==> src/rtl/hazard_pkg.sv <==
// hazard_pkg: shared constants, MUL/DIV tracker state type and register-index width helper
package hazard_pkg;
  localparam logic [1:0] FWD_RF = 2'b00;
  localparam logic [1:0] FWD_M  = 2'b10;
  localparam logic [1:0] FWD_W  = 2'b01;
  typedef enum logic {MD_IDLE, MD_BUSY} md_state_t;
  function automatic int reg_aw(input int n);
    return (n > 1) ? $clog2(n) : 1;
  endfunction
endpackage

==> src/rtl/md_tracker.sv <==
// md_tracker: MUL/DIV busy FSM, latency counter, result destination and pending-register scoreboard
module md_tracker import hazard_pkg::*; #(
  parameter int NREG = 32,
  parameter int MD_LAT = 4,
  localparam int REG_AW = reg_aw(NREG)
) (
  input  logic              clk,
  input  logic              reset,
  input  logic              i_md_start_e,
  input  logic [REG_AW-1:0] i_rd_e,
  output logic              o_busy,
  output logic              o_md_write,
  output logic [REG_AW-1:0] o_md_rd,
  output logic [NREG-1:0]   o_pending
);
  localparam int CW = $clog2(MD_LAT) + 1;
  md_state_t         r_state, w_state_n;
  logic [CW-1:0]     r_cnt, w_cnt_n;
  logic              r_md_write, w_md_write_n;
  logic [REG_AW-1:0] r_md_rd, w_md_rd_n;
  logic [NREG-1:0]   r_pending, w_pending_n, w_clr, w_set;
  logic              w_accept;
  // A new issue is taken when idle or in the write-back cycle, which frees the unit at its closing edge
  always_comb begin
    w_accept     = i_md_start_e & ((r_state == MD_IDLE) | r_md_write);
    w_state_n    = w_accept ? MD_BUSY : (r_md_write ? MD_IDLE : r_state);
    w_cnt_n      = w_accept ? CW'(MD_LAT - 1) : ((r_state == MD_BUSY && r_cnt != '0) ? r_cnt - 1'b1 : r_cnt);
    w_md_write_n = (r_state == MD_BUSY) & (r_cnt == CW'(1));
    w_md_rd_n    = w_accept ? i_rd_e : r_md_rd;
    w_clr        = r_md_write ? (NREG'(1) << r_md_rd) : '0;
    w_set        = (w_accept && i_rd_e != '0) ? (NREG'(1) << i_rd_e) : '0;
    w_pending_n  = (r_pending & ~w_clr) | w_set;
  end
  // State register; reset drops any in-flight operation so no write appears after release
  always_ff @(posedge clk or posedge reset) begin
    if (reset) begin
      r_state    <= MD_IDLE;
      r_cnt      <= '0;
      r_md_write <= 1'b0;
      r_md_rd    <= '0;
      r_pending  <= '0;
    end else begin
      r_state    <= w_state_n;
      r_cnt      <= w_cnt_n;
      r_md_write <= w_md_write_n;
      r_md_rd    <= w_md_rd_n;
      r_pending  <= w_pending_n;
    end
  end
  assign o_busy     = r_state == MD_BUSY;
  assign o_md_write = r_md_write;
  assign o_md_rd    = r_md_rd;
  assign o_pending  = r_pending;
endmodule

==> src/rtl/hazard_scoreboard.sv <==
// hazard_scoreboard: forwarding, load-use/scoreboard/structural stalls and flushes for a pipeline with a multi-cycle MUL/DIV
// HAZARD_PERF_CNT_EN adds saturating stall, flush and MUL/DIV issue counters
module hazard_scoreboard import hazard_pkg::*; #(
  parameter int NREG = 32,
  parameter int MD_LAT = 4,
  localparam int REG_AW = reg_aw(NREG)
) (
  input  logic              clk,
  input  logic              reset,
  input  logic [REG_AW-1:0] i_rs1_d,
  input  logic [REG_AW-1:0] i_rs2_d,
  input  logic [REG_AW-1:0] i_rd_d,
  input  logic              i_md_start_d,
  input  logic [REG_AW-1:0] i_rs1_e,
  input  logic [REG_AW-1:0] i_rs2_e,
  input  logic [REG_AW-1:0] i_rd_e,
  input  logic              i_result_src_e0,
  input  logic              i_md_start_e,
  input  logic              i_pc_src_e,
  input  logic              i_reg_write_m,
  input  logic [REG_AW-1:0] i_rd_m,
  input  logic              i_reg_write_w,
  input  logic [REG_AW-1:0] i_rd_w,
  output logic [1:0]        o_forward_ae,
  output logic [1:0]        o_forward_be,
  output logic              o_stall_f,
  output logic              o_stall_d,
  output logic              o_flush_d,
  output logic              o_flush_e,
  output logic              o_md_write,
  output logic [REG_AW-1:0] o_md_rd
`ifdef HAZARD_PERF_CNT_EN
  ,
  output logic [31:0]       o_stall_cnt,
  output logic [31:0]       o_flush_cnt,
  output logic [31:0]       o_md_op_cnt
`endif
);
  logic [NREG-1:0] w_pending;
  logic            w_busy, w_lw_stall, w_sb_stall, w_md_stall, w_stall;
  function automatic logic [1:0] fwd(input logic [REG_AW-1:0] rs, input logic wm, input logic [REG_AW-1:0] rdm,
                                     input logic ww, input logic [REG_AW-1:0] rdw);
    return (wm && rdm != '0 && rdm == rs) ? FWD_M : ((ww && rdw != '0 && rdw == rs) ? FWD_W : FWD_RF);
  endfunction
  // A register is busy if already pending or being claimed by the MUL/DIV issuing this cycle
  function automatic logic sb_hit(input logic [REG_AW-1:0] r, input logic [NREG-1:0] p,
                                  input logic me, input logic [REG_AW-1:0] re);
    return (r != '0) && (p[r] || (me && r == re));
  endfunction
  md_tracker #(.NREG(NREG), .MD_LAT(MD_LAT)) u_md (
    .clk          (clk),
    .reset        (reset),
    .i_md_start_e (i_md_start_e),
    .i_rd_e       (i_rd_e),
    .o_busy       (w_busy),
    .o_md_write   (o_md_write),
    .o_md_rd      (o_md_rd),
    .o_pending    (w_pending)
  );
  // Operand forwarding from M (priority) then W; x0 is never forwarded
  always_comb begin
    o_forward_ae = fwd(i_rs1_e, i_reg_write_m, i_rd_m, i_reg_write_w, i_rd_w);
    o_forward_be = fwd(i_rs2_e, i_reg_write_m, i_rd_m, i_reg_write_w, i_rd_w);
  end
  // Stalls are suppressed on a taken branch because the D instruction is on the wrong path
  always_comb begin
    w_lw_stall = i_result_src_e0 & (i_rd_e != '0) & ((i_rd_e == i_rs1_d) | (i_rd_e == i_rs2_d));
    w_sb_stall = sb_hit(i_rs1_d, w_pending, i_md_start_e, i_rd_e) | sb_hit(i_rs2_d, w_pending, i_md_start_e, i_rd_e)
               | sb_hit(i_rd_d, w_pending, i_md_start_e, i_rd_e);
    w_md_stall = i_md_start_d & (w_busy | i_md_start_e);
    w_stall    = (w_lw_stall | w_sb_stall | w_md_stall) & ~i_pc_src_e;
    o_stall_f  = w_stall;
    o_stall_d  = w_stall;
    o_flush_d  = i_pc_src_e;
    o_flush_e  = w_stall | i_pc_src_e;
  end
`ifdef HAZARD_PERF_CNT_EN
  logic [31:0] r_stall_cnt, r_flush_cnt, r_md_op_cnt;
  // Saturating event counters
  always_ff @(posedge clk or posedge reset) begin
    if (reset) begin
      r_stall_cnt <= '0;
      r_flush_cnt <= '0;
      r_md_op_cnt <= '0;
    end else begin
      r_stall_cnt <= r_stall_cnt + 32'(o_stall_d && r_stall_cnt != '1);
      r_flush_cnt <= r_flush_cnt + 32'(o_flush_e && !w_stall && r_flush_cnt != '1);
      r_md_op_cnt <= r_md_op_cnt + 32'(i_md_start_e && r_md_op_cnt != '1);
    end
  end
  assign o_stall_cnt = r_stall_cnt;
  assign o_flush_cnt = r_flush_cnt;
  assign o_md_op_cnt = r_md_op_cnt;
`endif
endmodule
==> config.mk <==
export PLATFORM = ihp-sg13g2
export DESIGN_NAME = hazard_scoreboard
export DESIGN_NICKNAME = d
export VERILOG_FILES = /design/src/rtl/hazard_pkg.sv /design/src/rtl/md_tracker.sv /design/src/rtl/hazard_scoreboard.sv
export SDC_FILE = /design/constraint.sdc
export NUM_CORES = 1
export LEC_CHECK = 0
export BUFFER_PORTS_ARGS = -buffer_cell sg13g2_buf_2
export CORE_ASPECT_RATIO = 2
export CORE_MARGIN = 18
export CORE_UTILIZATION = 50
export DETAILED_ROUTE_END_ITERATION = 10
export PLACE_DENSITY = 0.76
export RECOVER_POWER = 50
export SYNTH_ARGS = -nofsm -noshare
export SYNTH_HDL_FRONTEND = slang
export SYNTH_HIERARCHICAL = 1
export SYNTH_SLANG_ARGS = --single-unit
export TNS_END_PERCENT = 20
==> constraint.sdc <==
create_clock -name clk -period 1.5 [get_ports clk]
set_clock_uncertainty 0.05 [all_clocks]
set_input_delay 0.15 -clock clk [delete_from_list [all_inputs] [get_ports clk]]
set_output_delay 0.15 -clock clk [all_outputs]
set_load 0.01 [all_outputs]
==> ihp-sg13g2_excerpts/config.mk <==
# Excerpt of ihp-sg13g2/config.mk
# A value set with ?= is a default, which the design's own settings replace.
export DONT_USE_CELLS += \
sg13g2_lgcp_1 \
sg13g2_sighold \
sg13g2_slgcp_1 \
sg13g2_dfrbp_2
export IO_PLACER_V ?= Metal2
export IO_PLACER_H ?= Metal3
export MIN_ROUTING_LAYER    ?= Metal2
export MAX_ROUTING_LAYER    ?= Metal5
==> ihp-sg13g2_excerpts/tech.lef <==
# Excerpt of ihp-sg13g2/lef/sg13g2_tech.lef
LAYER Metal1
  TYPE ROUTING ;
  DIRECTION HORIZONTAL ;
  PITCH 0.42 ;
  WIDTH 0.16 ;
END Metal1
LAYER Metal2
  TYPE ROUTING ;
  DIRECTION VERTICAL ;
  PITCH 0.48 ;
  WIDTH 0.20 ;
END Metal2
LAYER Metal3
  TYPE ROUTING ;
  DIRECTION HORIZONTAL ;
  PITCH 0.42 ;
  WIDTH 0.20 ;
END Metal3
LAYER Metal4
  TYPE ROUTING ;
  DIRECTION VERTICAL ;
  PITCH 0.48 ;
  WIDTH 0.20 ;
END Metal4
LAYER Metal5
  TYPE ROUTING ;
  DIRECTION HORIZONTAL ;
  PITCH 0.42 ;
  WIDTH 0.20 ;
END Metal5
# Excerpt of ihp-sg13g2/lef/sg13g2_stdcell.lef
SITE CoreSite
  CLASS CORE ;
  SIZE 0.48 BY 3.78 ;
END CoreSite
==> ihp-sg13g2_excerpts/setRC.tcl <==
# Excerpt of ihp-sg13g2/setRC.tcl
# kohm/um and pF/um, for estimates until the routed wires are extracted.
set_layer_rc -layer Metal2 -resistance 2.53519E-03 -capacitance 1.69121E-04
set_layer_rc -layer Metal3 -resistance 1.54329E-03 -capacitance 1.82832E-04
set_layer_rc -layer Metal4 -resistance 6.31424E-04 -capacitance 1.66454E-04
set_layer_rc -layer Metal5 -resistance 6.84051E-04 -capacitance 8.57431E-05
set_wire_rc -signal -resistance 2.07259E-03 -capacitance 1.73072E-04
set_wire_rc -clock -resistance 2.48603E-03 -capacitance 1.44812E-04
==> ihp-sg13g2_excerpts/cells.lib <==
/* Excerpt of the cell library that the flow read, with its values unchanged. Cells: for some kinds
   of gate, the type with the most instances after synthesis. It also covers part of the worst setup
   path after layout. Some of that path's arcs have their delay table, with only the index points
   near the path's slews and loads. Of an arc's conditions, only those that set its delay on the
   path are kept. Further tables are examples, with their first few index points only. Other cells,
   attributes and tables are omitted. */
/* ihp-sg13g2/lib/sg13g2_stdcell_typ_1p20V_25C.lib */
library (sg13g2_stdcell_typ_1p20V_25C) {
  delay_model : table_lookup;
  capacitive_load_unit (1,pf);
  leakage_power_unit : "1pW";
  time_unit : "1ns";
  voltage_unit : "1V";
  nom_temperature : 25;
  nom_voltage : 1.2;
  operating_conditions (sg13g2_stdcell_typ_1p20V_25C) {
    process : 1;
    temperature : 25;
    voltage : 1.2;
  }
  power_lut_template (POWER_7x7ds1) {
    variable_1 : input_transition_time;
    variable_2 : total_output_net_capacitance;
  }
  lu_table_template (TIMING_DELAY_7x7ds1) {
    variable_1 : input_net_transition;
    variable_2 : total_output_net_capacitance;
  }
  power_lut_template (passive_POWER_7x1ds1) {
    variable_1 : input_transition_time;
  }
  cell (sg13g2_a22oi_1) {
    area : 10.8486;
    pin (Y) {
      direction : "output";
      function : "!((A1*A2)+(B1*B2))";
      timing () {
        related_pin : "B2";
        timing_sense : negative_unate;
        timing_type : combinational;
        when : "(A1 * !A2)";
        cell_fall (TIMING_DELAY_7x7ds1) {
          index_1 ("0.0186, 0.0966");
          index_2 ("0.001, 0.0234, 0.039");
          values ( \
            "0.0346027, 0.128508, 0.192537", \
            "0.0598503, 0.170419, 0.23514" \
          );
        }
      }
    }
    pin (A1) {
      direction : "input";
      capacitance : 0.00310361;
    }
    pin (A2) {
      direction : "input";
      capacitance : 0.00309569;
    }
    pin (B1) {
      direction : "input";
      capacitance : 0.00303787;
    }
    pin (B2) {
      direction : "input";
      capacitance : 0.00301539;
    }
  }
  cell (sg13g2_buf_2) {
    area : 9.072;
    pin (X) {
      direction : "output";
      function : "A";
      timing () {
        related_pin : "A";
        timing_sense : positive_unate;
        timing_type : combinational;
        cell_fall (TIMING_DELAY_7x7ds1) {
          index_1 ("0.0186, 0.0966, 0.174");
          index_2 ("0.001, 0.0468, 0.078");
          values ( \
            "0.0610477, 0.122568, 0.157706", \
            "0.0973287, 0.160149, 0.195372", \
            "0.121182, 0.185907, 0.221283" \
          );
        }
      }
    }
    pin (A) {
      direction : "input";
      capacitance : 0.00261926;
    }
  }
  cell (sg13g2_dfrbpq_1) {
    area : 48.9888;
    cell_leakage_power : 510.516;
    pin (Q) {
      direction : "output";
      function : "IQ";
    }
    pin (CLK) {
      direction : "input";
      capacitance : 0.00276968;
      internal_power () {
        rise_power (passive_POWER_7x1ds1) {
          index_1 ("0.0186, 0.0966");
          values ( \
            "0.0110468, 0.0106605" \
          );
        }
      }
    }
    pin (D) {
      direction : "input";
      capacitance : 0.00141962;
    }
    pin (RESET_B) {
      direction : "input";
      capacitance : 0.00508666;
    }
    ff (IQ,IQN) {
      clear : "RESET_B'";
      clocked_on : "CLK";
      next_state : "D";
    }
  }
  cell (sg13g2_dfrbpq_2) {
    area : 50.8032;
    pin (Q) {
      direction : "output";
      function : "IQ";
      timing () {
        related_pin : "CLK";
        timing_sense : non_unate;
        timing_type : rising_edge;
        cell_fall (TIMING_DELAY_7x7ds1) {
          index_1 ("0.0186, 0.0966");
          index_2 ("0.001, 0.0468");
          values ( \
            "0.166796, 0.229169", \
            "0.204373, 0.266674" \
          );
        }
      }
    }
    pin (CLK) {
      direction : "input";
      capacitance : 0.00277906;
    }
    pin (D) {
      direction : "input";
      capacitance : 0.00142328;
    }
    pin (RESET_B) {
      direction : "input";
      capacitance : 0.00513072;
    }
    ff (IQ,IQN) {
      clear : "RESET_B'";
      clocked_on : "CLK";
      next_state : "D";
    }
  }
  cell (sg13g2_mux2_1) {
    area : 18.144;
    cell_leakage_power : 246.339;
    pin (X) {
      direction : "output";
      function : "(!S*A0)+(S*A1)";
    }
    pin (A0) {
      direction : "input";
      capacitance : 0.00278055;
    }
    pin (A1) {
      direction : "input";
      capacitance : 0.00288461;
    }
    pin (S) {
      direction : "input";
      capacitance : 0.00505031;
    }
  }
  cell (sg13g2_mux4_1) {
    area : 38.1024;
    pin (X) {
      direction : "output";
      function : "(A0*(!S0*!S1))+(A1*(S0*!S1))+(A2*(!S0*S1))+(A3*(S0*S1))";
      timing () {
        related_pin : "A3";
        timing_sense : positive_unate;
        timing_type : combinational;
        cell_fall (TIMING_DELAY_7x7ds1) {
          index_1 ("0.0186, 0.0966, 0.174");
          index_2 ("0.001, 0.0234");
          values ( \
            "0.171646, 0.252591", \
            "0.202228, 0.283032", \
            "0.227146, 0.308496" \
          );
        }
      }
    }
    pin (A0) {
      direction : "input";
      capacitance : 0.0027824;
    }
    pin (A1) {
      direction : "input";
      capacitance : 0.00275974;
    }
    pin (A2) {
      direction : "input";
      capacitance : 0.00278105;
    }
    pin (A3) {
      direction : "input";
      capacitance : 0.00284281;
    }
    pin (S0) {
      direction : "input";
      capacitance : 0.00824878;
    }
    pin (S1) {
      direction : "input";
      capacitance : 0.00501805;
    }
  }
  cell (sg13g2_nand4_1) {
    area : 10.8864;
    pin (Y) {
      direction : "output";
      function : "!(A*B*C*D)";
      timing () {
        related_pin : "D";
        timing_sense : negative_unate;
        timing_type : combinational;
        cell_rise (TIMING_DELAY_7x7ds1) {
          index_1 ("0.0186, 0.0966, 0.174");
          index_2 ("0.001, 0.0234");
          values ( \
            "0.0341768, 0.100116", \
            "0.0675785, 0.143957", \
            "0.0875561, 0.180406" \
          );
        }
      }
    }
    pin (A) {
      direction : "input";
      capacitance : 0.00287103;
    }
    pin (B) {
      direction : "input";
      capacitance : 0.00301034;
    }
    pin (C) {
      direction : "input";
      capacitance : 0.00302907;
    }
    pin (D) {
      direction : "input";
      capacitance : 0.00299934;
    }
  }
  cell (sg13g2_nor2_1) {
    area : 7.2576;
    pin (Y) {
      direction : "output";
      function : "!(A+B)";
      timing () {
        related_pin : "B";
        timing_sense : negative_unate;
        timing_type : combinational;
        cell_fall (TIMING_DELAY_7x7ds1) {
          index_1 ("0.0966, 0.174");
          index_2 ("0.001, 0.0234");
          values ( \
            "0.0431965, 0.119781", \
            "0.0545436, 0.154157" \
          );
        }
      }
    }
    pin (A) {
      direction : "input";
      capacitance : 0.00304068;
    }
    pin (B) {
      direction : "input";
      capacitance : 0.00291906;
    }
  }
  cell (sg13g2_o21ai_1) {
    area : 9.072;
    cell_leakage_power : 126.64;
    pin (Y) {
      direction : "output";
      function : "!((A1+A2)*B1)";
      internal_power () {
        related_pin : "B1";
        rise_power (POWER_7x7ds1) {
          index_1 ("0.0186, 0.0966, 0.174");
          index_2 ("0.001, 0.0234");
          values ( \
            "0.00172614, 0.00224959", \
            "0.00156982, 0.00200902", \
            "0.00172095, 0.00186158" \
          );
        }
      }
    }
    pin (A1) {
      direction : "input";
      capacitance : 0.00337155;
    }
    pin (A2) {
      direction : "input";
      capacitance : 0.0033406;
    }
    pin (B1) {
      direction : "input";
      capacitance : 0.00320963;
    }
  }
  cell (sg13g2_or3_1) {
    area : 12.7008;
    pin (X) {
      direction : "output";
      function : "(A+B+C)";
      timing () {
        related_pin : "C";
        timing_sense : positive_unate;
        timing_type : combinational;
        cell_fall (TIMING_DELAY_7x7ds1) {
          index_1 ("0.0186, 0.0966, 0.174");
          index_2 ("0.001, 0.0234, 0.039");
          values ( \
            "0.11264, 0.18736, 0.225768", \
            "0.141305, 0.216676, 0.254781", \
            "0.164365, 0.241043, 0.27962" \
          );
        }
      }
    }
    pin (A) {
      direction : "input";
      capacitance : 0.00259423;
    }
    pin (B) {
      direction : "input";
      capacitance : 0.00252763;
    }
    pin (C) {
      direction : "input";
      capacitance : 0.00240308;
    }
  }
}
# --- Word level (Yosys, flattened, before mapping) ---
# Index checks and enable logic that the tools add are counted.
word_totals:
  reg_bits: 42
  inputBits: 48
  wordCells: 82
op_classes:
  addsub: 1
  order_cmp: 3
  n_eq_ne: 10
  shifts: 2
  mux: 16
  bitwise: 19
  n_reduce_logical: 26
op_table:
  columns: ["cell", "n"]
  rows:
  - ["32-bit 2-to-1 mux", 2]
  - ["1-bit by 5-bit left shift with 32-bit output, first input constant", 2]
  - ["5-bit == test", 9]
  - ["32-bit bitwise AND", 1]
  - ["32-bit NOT", 1]
  - ["32-bit OR", 1]
  - ["5-bit nonzero test", 6]
  - ["5-bit by 6-bit less-than comparator with 1-bit output, second input constant", 3]
  - ["1-bit binary-select mux with 5-bit select", 3]
  - ["1-bit logical AND", 14]
  - ["1-bit OR", 8]
  - ["1-bit 2-to-1 mux", 7]
  - ["1-bit bitwise AND", 6]
  - ["3-bit 2-to-1 mux", 2]
  - ["2-bit 2-to-1 mux", 2]
  - ["2-bit nonzero test", 2]
  - ["3-bit by 1-bit == test with 1-bit output, second input constant", 1]
  - ["1-bit logical OR", 3]
  - ["3-bit nonzero test", 1]
  - ["3-bit by 1-bit subtractor with 3-bit output, second input constant", 1]
  - ["1-bit NOT", 2]

# --- Logic depth before layout (Yosys ltp) ---
logic_depth:
  ltp_word: 10
  depth_mapped: 10
  ltp_nobuf: 7

# --- Hierarchy ---
# The synthesis kept the hierarchy.
by_module_without_submodules:
  columns: ["module", "instances", "cells_each", "area_each_um2", "seq_area_each_um2"]
  rows:
  - ["md_tracker", 1, 186, 3425.6, 2057.5]
  - ["hazard_scoreboard", 1, 191, 2626.8, 0.0]

# --- Worst setup path before layout ---
# OpenSTA, ideal clock, no wires.
synth_timing:
  kind: "input to output"
  startpoint: "input i_rs1_d[0]"
  endpoint: "output o_stall_f"
  arrival_time_ps: 1128
  path_slack_ps: 172
  path_stages: 10
  cell_sequence: "buf_8 buf_16 mux2_1 mux4_1 nand2b_1 nand4_1 a22oi_1 nor4_2 nor2_1 buf_1"
synth_between:
  elab_chain_len: 9
  elab_cells_between_ends: 15
  cone_classes: "eq/ne: 2; mux: 2; bitwise: 7; reduce/logical: 4"
synth_lines:
  columns: ["element", "line_no", "source"]
  rows:
  - ["from (decl)", "hazard_scoreboard.sv:10", "input logic [REG_AW-1:0] i_rs1_d,"]
  - ["1-bit binary-select mux with 5-bit select / 5-bit == test (equally long branches)", "hazard_scoreboard.sv:48, hazard_scoreboard.sv:67", null]
  - ["1-bit 2-to-1 mux (implied by the code) / 1-bit logical AND (equally long branches)", "hazard_scoreboard.sv:48", "return (r != '0) && (p[r] || (me && r == re));"]
  - ["1-bit logical OR", "hazard_scoreboard.sv:48", null]
  - ["1-bit logical AND", "hazard_scoreboard.sv:48", null]
  - ["1-bit OR", "hazard_scoreboard.sv:68", "w_sb_stall = sb_hit(i_rs1_d, w_pending, i_md_start_e, i_rd_e) | sb_hit(i_rs2_d, w_pending, i_md_start_e, i_rd_ ..."]
  - ["1-bit OR", "hazard_scoreboard.sv:69", "| sb_hit(i_rd_d, w_pending, i_md_start_e, i_rd_e);"]
  - ["1-bit OR * (2 in a row)", "hazard_scoreboard.sv:71", "w_stall = (w_lw_stall | w_sb_stall | w_md_stall) & ~i_pc_src_e;"]
  - ["1-bit bitwise AND *", "hazard_scoreboard.sv:71", null]
  - ["to (decl)", "hazard_scoreboard.sv:26", "output logic o_stall_f,"]
# Mark *: on every way between the ends. The rest lies on a longest branch, timed or not. The select of a mux whose other input is x is not followed.

# --- Worst setup path in the final report ---
layout_timing:
  startpoint: "register u_md.r_pending[3], in the netlist u_md/o_pending[3]"
  endpoint: "output o_stall_d"
layout_between:
  elab_chain_len: 9
  elab_cells_between_ends: 17
  cone_classes: "mux: 6; bitwise: 5; reduce/logical: 6"
layout_lines:
  columns: ["element", "line_no", "source"]
  rows:
  - ["from (decl)", "md_tracker.sv:21", "logic [NREG-1:0] r_pending, w_pending_n, w_clr, w_set;"]
  - ["from (signal assigned)", "md_tracker.sv:47", "r_pending <= w_pending_n;"]
  - ["1-bit binary-select mux with 5-bit select", "hazard_scoreboard.sv:48", null]
  - ["1-bit 2-to-1 mux (implied by the code)", "hazard_scoreboard.sv:48", null]
  - ["1-bit logical OR", "hazard_scoreboard.sv:48", null]
  - ["1-bit logical AND", "hazard_scoreboard.sv:48", null]
  - ["1-bit OR", "hazard_scoreboard.sv:68", null]
  - ["1-bit OR *", "hazard_scoreboard.sv:69", null]
  - ["1-bit OR * (2 in a row)", "hazard_scoreboard.sv:71", null]
  - ["1-bit bitwise AND *", "hazard_scoreboard.sv:71", null]
  - ["to (decl)", "hazard_scoreboard.sv:27", "output logic o_stall_d,"]
# Marked as above.

# --- Use of the excerpt's cells after synthesis ---
synth_cell_usage:
  columns: ["lib_cell", "n", "area_um2"]
  rows:
  - ["o21ai_1", 74, 671.3]
  - ["dfrbpq_1", 42, 2057.5]
  - ["mux2_1", 27, 489.9]
  - ["nor2_1", 12, 87.1]
  - ["a22oi_1", 11, 119.3]
  - ["mux4_1", 10, 381.0]
  - ["nand4_1", 7, 76.2]
  - ["buf_2", 5, 45.4]
  - ["or3_1", 2, 25.4]
  - ["types not in the excerpt (25)", 187, 2099.3]
  - ["all cells", 377, 6052.4]

# --- Worst setup path after layout, arc by arc ---
# Extracted parasitics: loads include the wires, and delays are computed at the effective capacitance, not at the whole load.
layout_launch:
  kind: "register to output"
  launch_clock_arrival_ns: 0.1695
layout_path_arcs:
  columns: ["lib_cell", "pins", "edges", "wire_delay_in_ns", "in_slew_ns", "fanout", "output_load_pF", "cell_delay_ns", "t_out_ns"]
  rows:
  - ["dfrbpq_2", "CLK->Q", "rise->fall", 0.0000, 0.0275, 4, 0.0220, 0.1996, 0.3692]
  - ["mux4_1", "A3->X", "fall->fall", 0.0002, 0.0463, 1, 0.0040, 0.1934, 0.5628]
  - ["mux2_1", "A0->X", "fall->fall", 0.0000, 0.0409, 1, 0.0142, 0.1500, 0.7129]
  - ["or3_1", "C->X", "fall->fall", 0.0004, 0.0671, 1, 0.0039, 0.1402, 0.8535]
  - ["nand4_1", "D->Y", "fall->rise", 0.0000, 0.0366, 1, 0.0049, 0.0538, 0.9073]
  - ["a22oi_1", "B2->Y", "rise->fall", 0.0000, 0.0629, 1, 0.0084, 0.0833, 0.9906]
  - ["nor4_2", "A->Y", "fall->rise", 0.0001, 0.0806, 2, 0.0110, 0.1913, 1.1820]
  - ["nor2_1", "B->Y", "rise->fall", 0.0001, 0.1533, 2, 0.0068, 0.0759, 1.2580]
  - ["buf_2", "A->X", "fall->fall", 0.0000, 0.0513, 1, 0.0146, 0.0946, 1.3526]
layout_capture:
  arrival_time_ns: 1.3528
  t_required_ns: 1.3000
  path_slack_ns: -0.0528

==> flow_summary.json <==
{
  "fmaxAchievable_ghz": 0.644,
  "yosysTopAreaCell": "dfrbpq_1",
  "final_max_slew_viol_count": 0,
  "synthTopCellsByArea": "dfrbpq_1, o21ai_1, mux2_1",
  "synth_area_mm2": 0.00605,
  "reg2reg_from": "u_md/o_busy",
  "fin_nets": 514,
  "synth_ff_type": "dfrbpq_1",
  "cp_data_required_time_ns": 1.30,
  "crit_fanout": 4,
  "drive_gt1_frac": 0.185,
  "drt_iter0_markers": 424,
  "worstSetupStartpointType": "register",
  "chipHeight_um": 192,
  "port-buffer-count": 61,
  "vias_per_cell": 7.38,
  "ys_seq_elements": 42,
  "antenna_found_initial": 0,
  "drc": 0,
  "synth.top_cell.area_share": 0.340,
  "whs_ns": 0.193,
  "htreeDepth": 3,
  "cts_tree": "built",
  "syn-instance-count": 377,
  "finalNonFillerCells": 470,
  "ir_drop_v": 0.00488,
  "p_leak_nw": 344,
  "crit_type": "reg2out",
  "end_kind": "primary output",
  "place_inst": 455,
  "finalHoldViolations": 0,
  "fin_crit_sh": 1.04,
  "grt_usage": 0.0982,
  "ys_types": 34,
  "pin_count": 62,
  "core_mm2": 0.0117,
  "finalSetupViolCount": 3,
  "arrival_ns": 1.35,
  "ys_seq_area_frac": 0.340,
  "r2r-end": "u_md/o_pending[22]",
  "vias": 3469,
  "flow.area_growth_from_synthesis_pct": 13.4,
  "powerDensity_mw_per_mm2": 677,
  "maxCapViolCount": 0,
  "grt_pass1_vias": 3055,
  "worst_pin_slew_ns": 0.255,
  "nWellTaps": 0,
  "ff2ff_path_depth": 4,
  "status": "complete, but fails checks",
  "die-area_mm2": 0.0218,
  "drt-total-wl_um": 15300,
  "dr.pass1.iters": 5,
  "hold_class": "in2reg",
  "globalplace.congestion": 0.578,
  "dpl.hpwl_um": 13000,
  "cts_buffers": 9,
  "synth_fp_nets": 425,
  "cts_buffer_depth": 2,
  "grt_overflow": 0,
  "fin_crit_ns": 1.55,
  "crit_end": "o_stall_d",
  "n_antenna_cell": 0,
  "start_util": 0.518,
  "std_cell_rows": 40,
  "cts_hold_buf": 0,
  "detail-route-antenna-nets": 0,
  "synth_area_per_cell_um2": 16.1,
  "rsz0062_at_grt": "true",
  "drv_fanout": 0,
  "fp.dieW_um": 114,
  "final_cell_area_mm2": 0.00687,
  "cts-root-buf": "buf_8",
  "grt_pass1_wl_um": 22500,
  "clk_pin_slew_ns": 0.03,
  "place_area_mm2": 0.00661,
  "r2r_setup_slack_ns": 0.41,
  "slew_headroom": 0.898,
  "wl_per_cell_um": 32.6,
  "setup_ws_ns": -0.0529,
  "clk_latency_ns": 0.17,
  "grt_max_degree": 9,
  "startpoint": "u_md/o_pending[3]",
  "cts.sinks": 42,
  "violations": "negative setup slack",
  "yosysWarnings": 4
}
-- critical path, cell delays in order (launching register included) --
cell,delay [ns]
dfrbpq_2,0.20
mux4_1,0.19
mux2_1,0.15
or3_1,0.14
nand4_1,0.05
a22oi_1,0.08
nor4_2,0.19
nor2_1,0.08
buf_2,0.09
-- metrics by stage --
step | setup TNS [ns] | total power, W | util | setup WS, ns
6_report | -0.139 | 0.00465 | 0.588 | -0.0529
5_1_grt | -0.380 | 0.00487 | 0.588 | -0.134
4_1_cts | -0.124 | 0.00465 | 0.589 | -0.0465
3_5_place_dp | -0.292 | 0.00387 | 0.566 | -0.103
3_3_place_gp | -0.106 | 0.00381 | 0.566 | -0.0382
2_1_floorplan | 0 | 0.00336 | - | 0.172
-- metal layers --
metal,routed length [um],vias to the layer above,GRT usage
Metal3,4920,270,0.0997
Metal2,8060,1601,0.300
Metal5,23,-,0
Metal1,-,1595,-
Metal4,2340,3,0.0163
-- cell type report --
| type | count | area (um^2) |
|---|---|---|
| clock buffers | 9 | 212 |
| inverters | 8 | 43.5 |
| clock inverters | 6 | 32.7 |
| multi-input cells | 308 | 3650 |
| flip-flops and latches | 42 | 2070 |
| fillers | 631 | 4820 |
| repair buffers | 97 | 851 |
-- timing repair --
item	in CTS	in global routing
setup buffers	0	0
gates cloned	0	0
setup endpoints to repair	3	3
pin swaps	2	0
gates resized for setup	10	0
hold endpoints to repair	0	0
-- synthesized netlist by cell type (2+ instances only) --
master and count:
o21ai_1 74, dfrbpq_1 42, mux2_1 27, nand2b_1 27, xor2_1 24, nand2_1 19, nand3_1 18, nor2b_1 13
nor2_1 12, a22oi_1 11, xnor2_1 11, mux4_1 10, inv_1 8, nor3_1 8, nand4_1 7, or2_1 7
nand3b_1 6, or4_1 6, a21oi_1 5, buf_1 5, buf_2 5, buf_4 5, nor4_1 5, mux2_2 4
a221oi_1 3, and2_1 3, buf_16 2, buf_8 2, nand2b_2 2, or3_1 2
-- worst min path at each step --
stage                             start                  to  cells past startpoint
after CTS                     i_rd_e[1]  u_md/o_pending[10]                      3
after global placement    u_md/r_cnt[2]     u_md/o_md_write                      1
final                         i_rd_e[1]  u_md/o_pending[10]                      3
after floorplan            i_md_start_e         u_md/o_busy                      1
after detailed placement  u_md/r_cnt[2]     u_md/o_md_write                      1
after global routing          i_rd_e[1]  u_md/o_pending[10]                      3
-- flip-flops by register name, summed over array words and instances, names as in the netlist --
signal           cells
u_md/o_busy          1
u_md/o_pending      32
u_md/r_cnt           3
u_md/o_md_rd         5
u_md/o_md_write      1
-- cells in the final DEF, fill, tap and decap left out, types with 5 or more instances in the layout --
master	count
a21oi_1	5
a22oi_1	11
buf_1	35
buf_2	59
buf_8	11
dfrbpq_1	34
dfrbpq_2	8
inv_1	14
mux2_1	27
mux4_1	10
nand2_1	19
nand2b_1	28
nand3_1	18
nand3b_1	6
nand4_1	7
nor2_1	12
nor2b_1	13
nor3_1	8
nor4_1	5
o21ai_1	74
or2_1	7
or4_1	6
xnor2_1	11
xor2_1	24
-- cells by family after synthesis --
| group | after synthesis | share of synthesized area |
|---|---|---|
| DFF | 42 | 0.340 |
| buffers and inverters | 27 | 0.0555 |
| xor gates and xnor gates | 35 | 0.0839 |
| muxes | 41 | 0.157 |
| and+or+nand+nor | 138 | 0.216 |
| AOI/OAI and AO/OA | 94 | 0.147 |
-- power breakdown --
group | internal [W] | switching [W]
registers | 0.00209 | 0.000336
clock network | 0.000453 | 0.000303
logic | 0.000722 | 0.000746
Note: power is estimated with default switching activity, not from simulation.
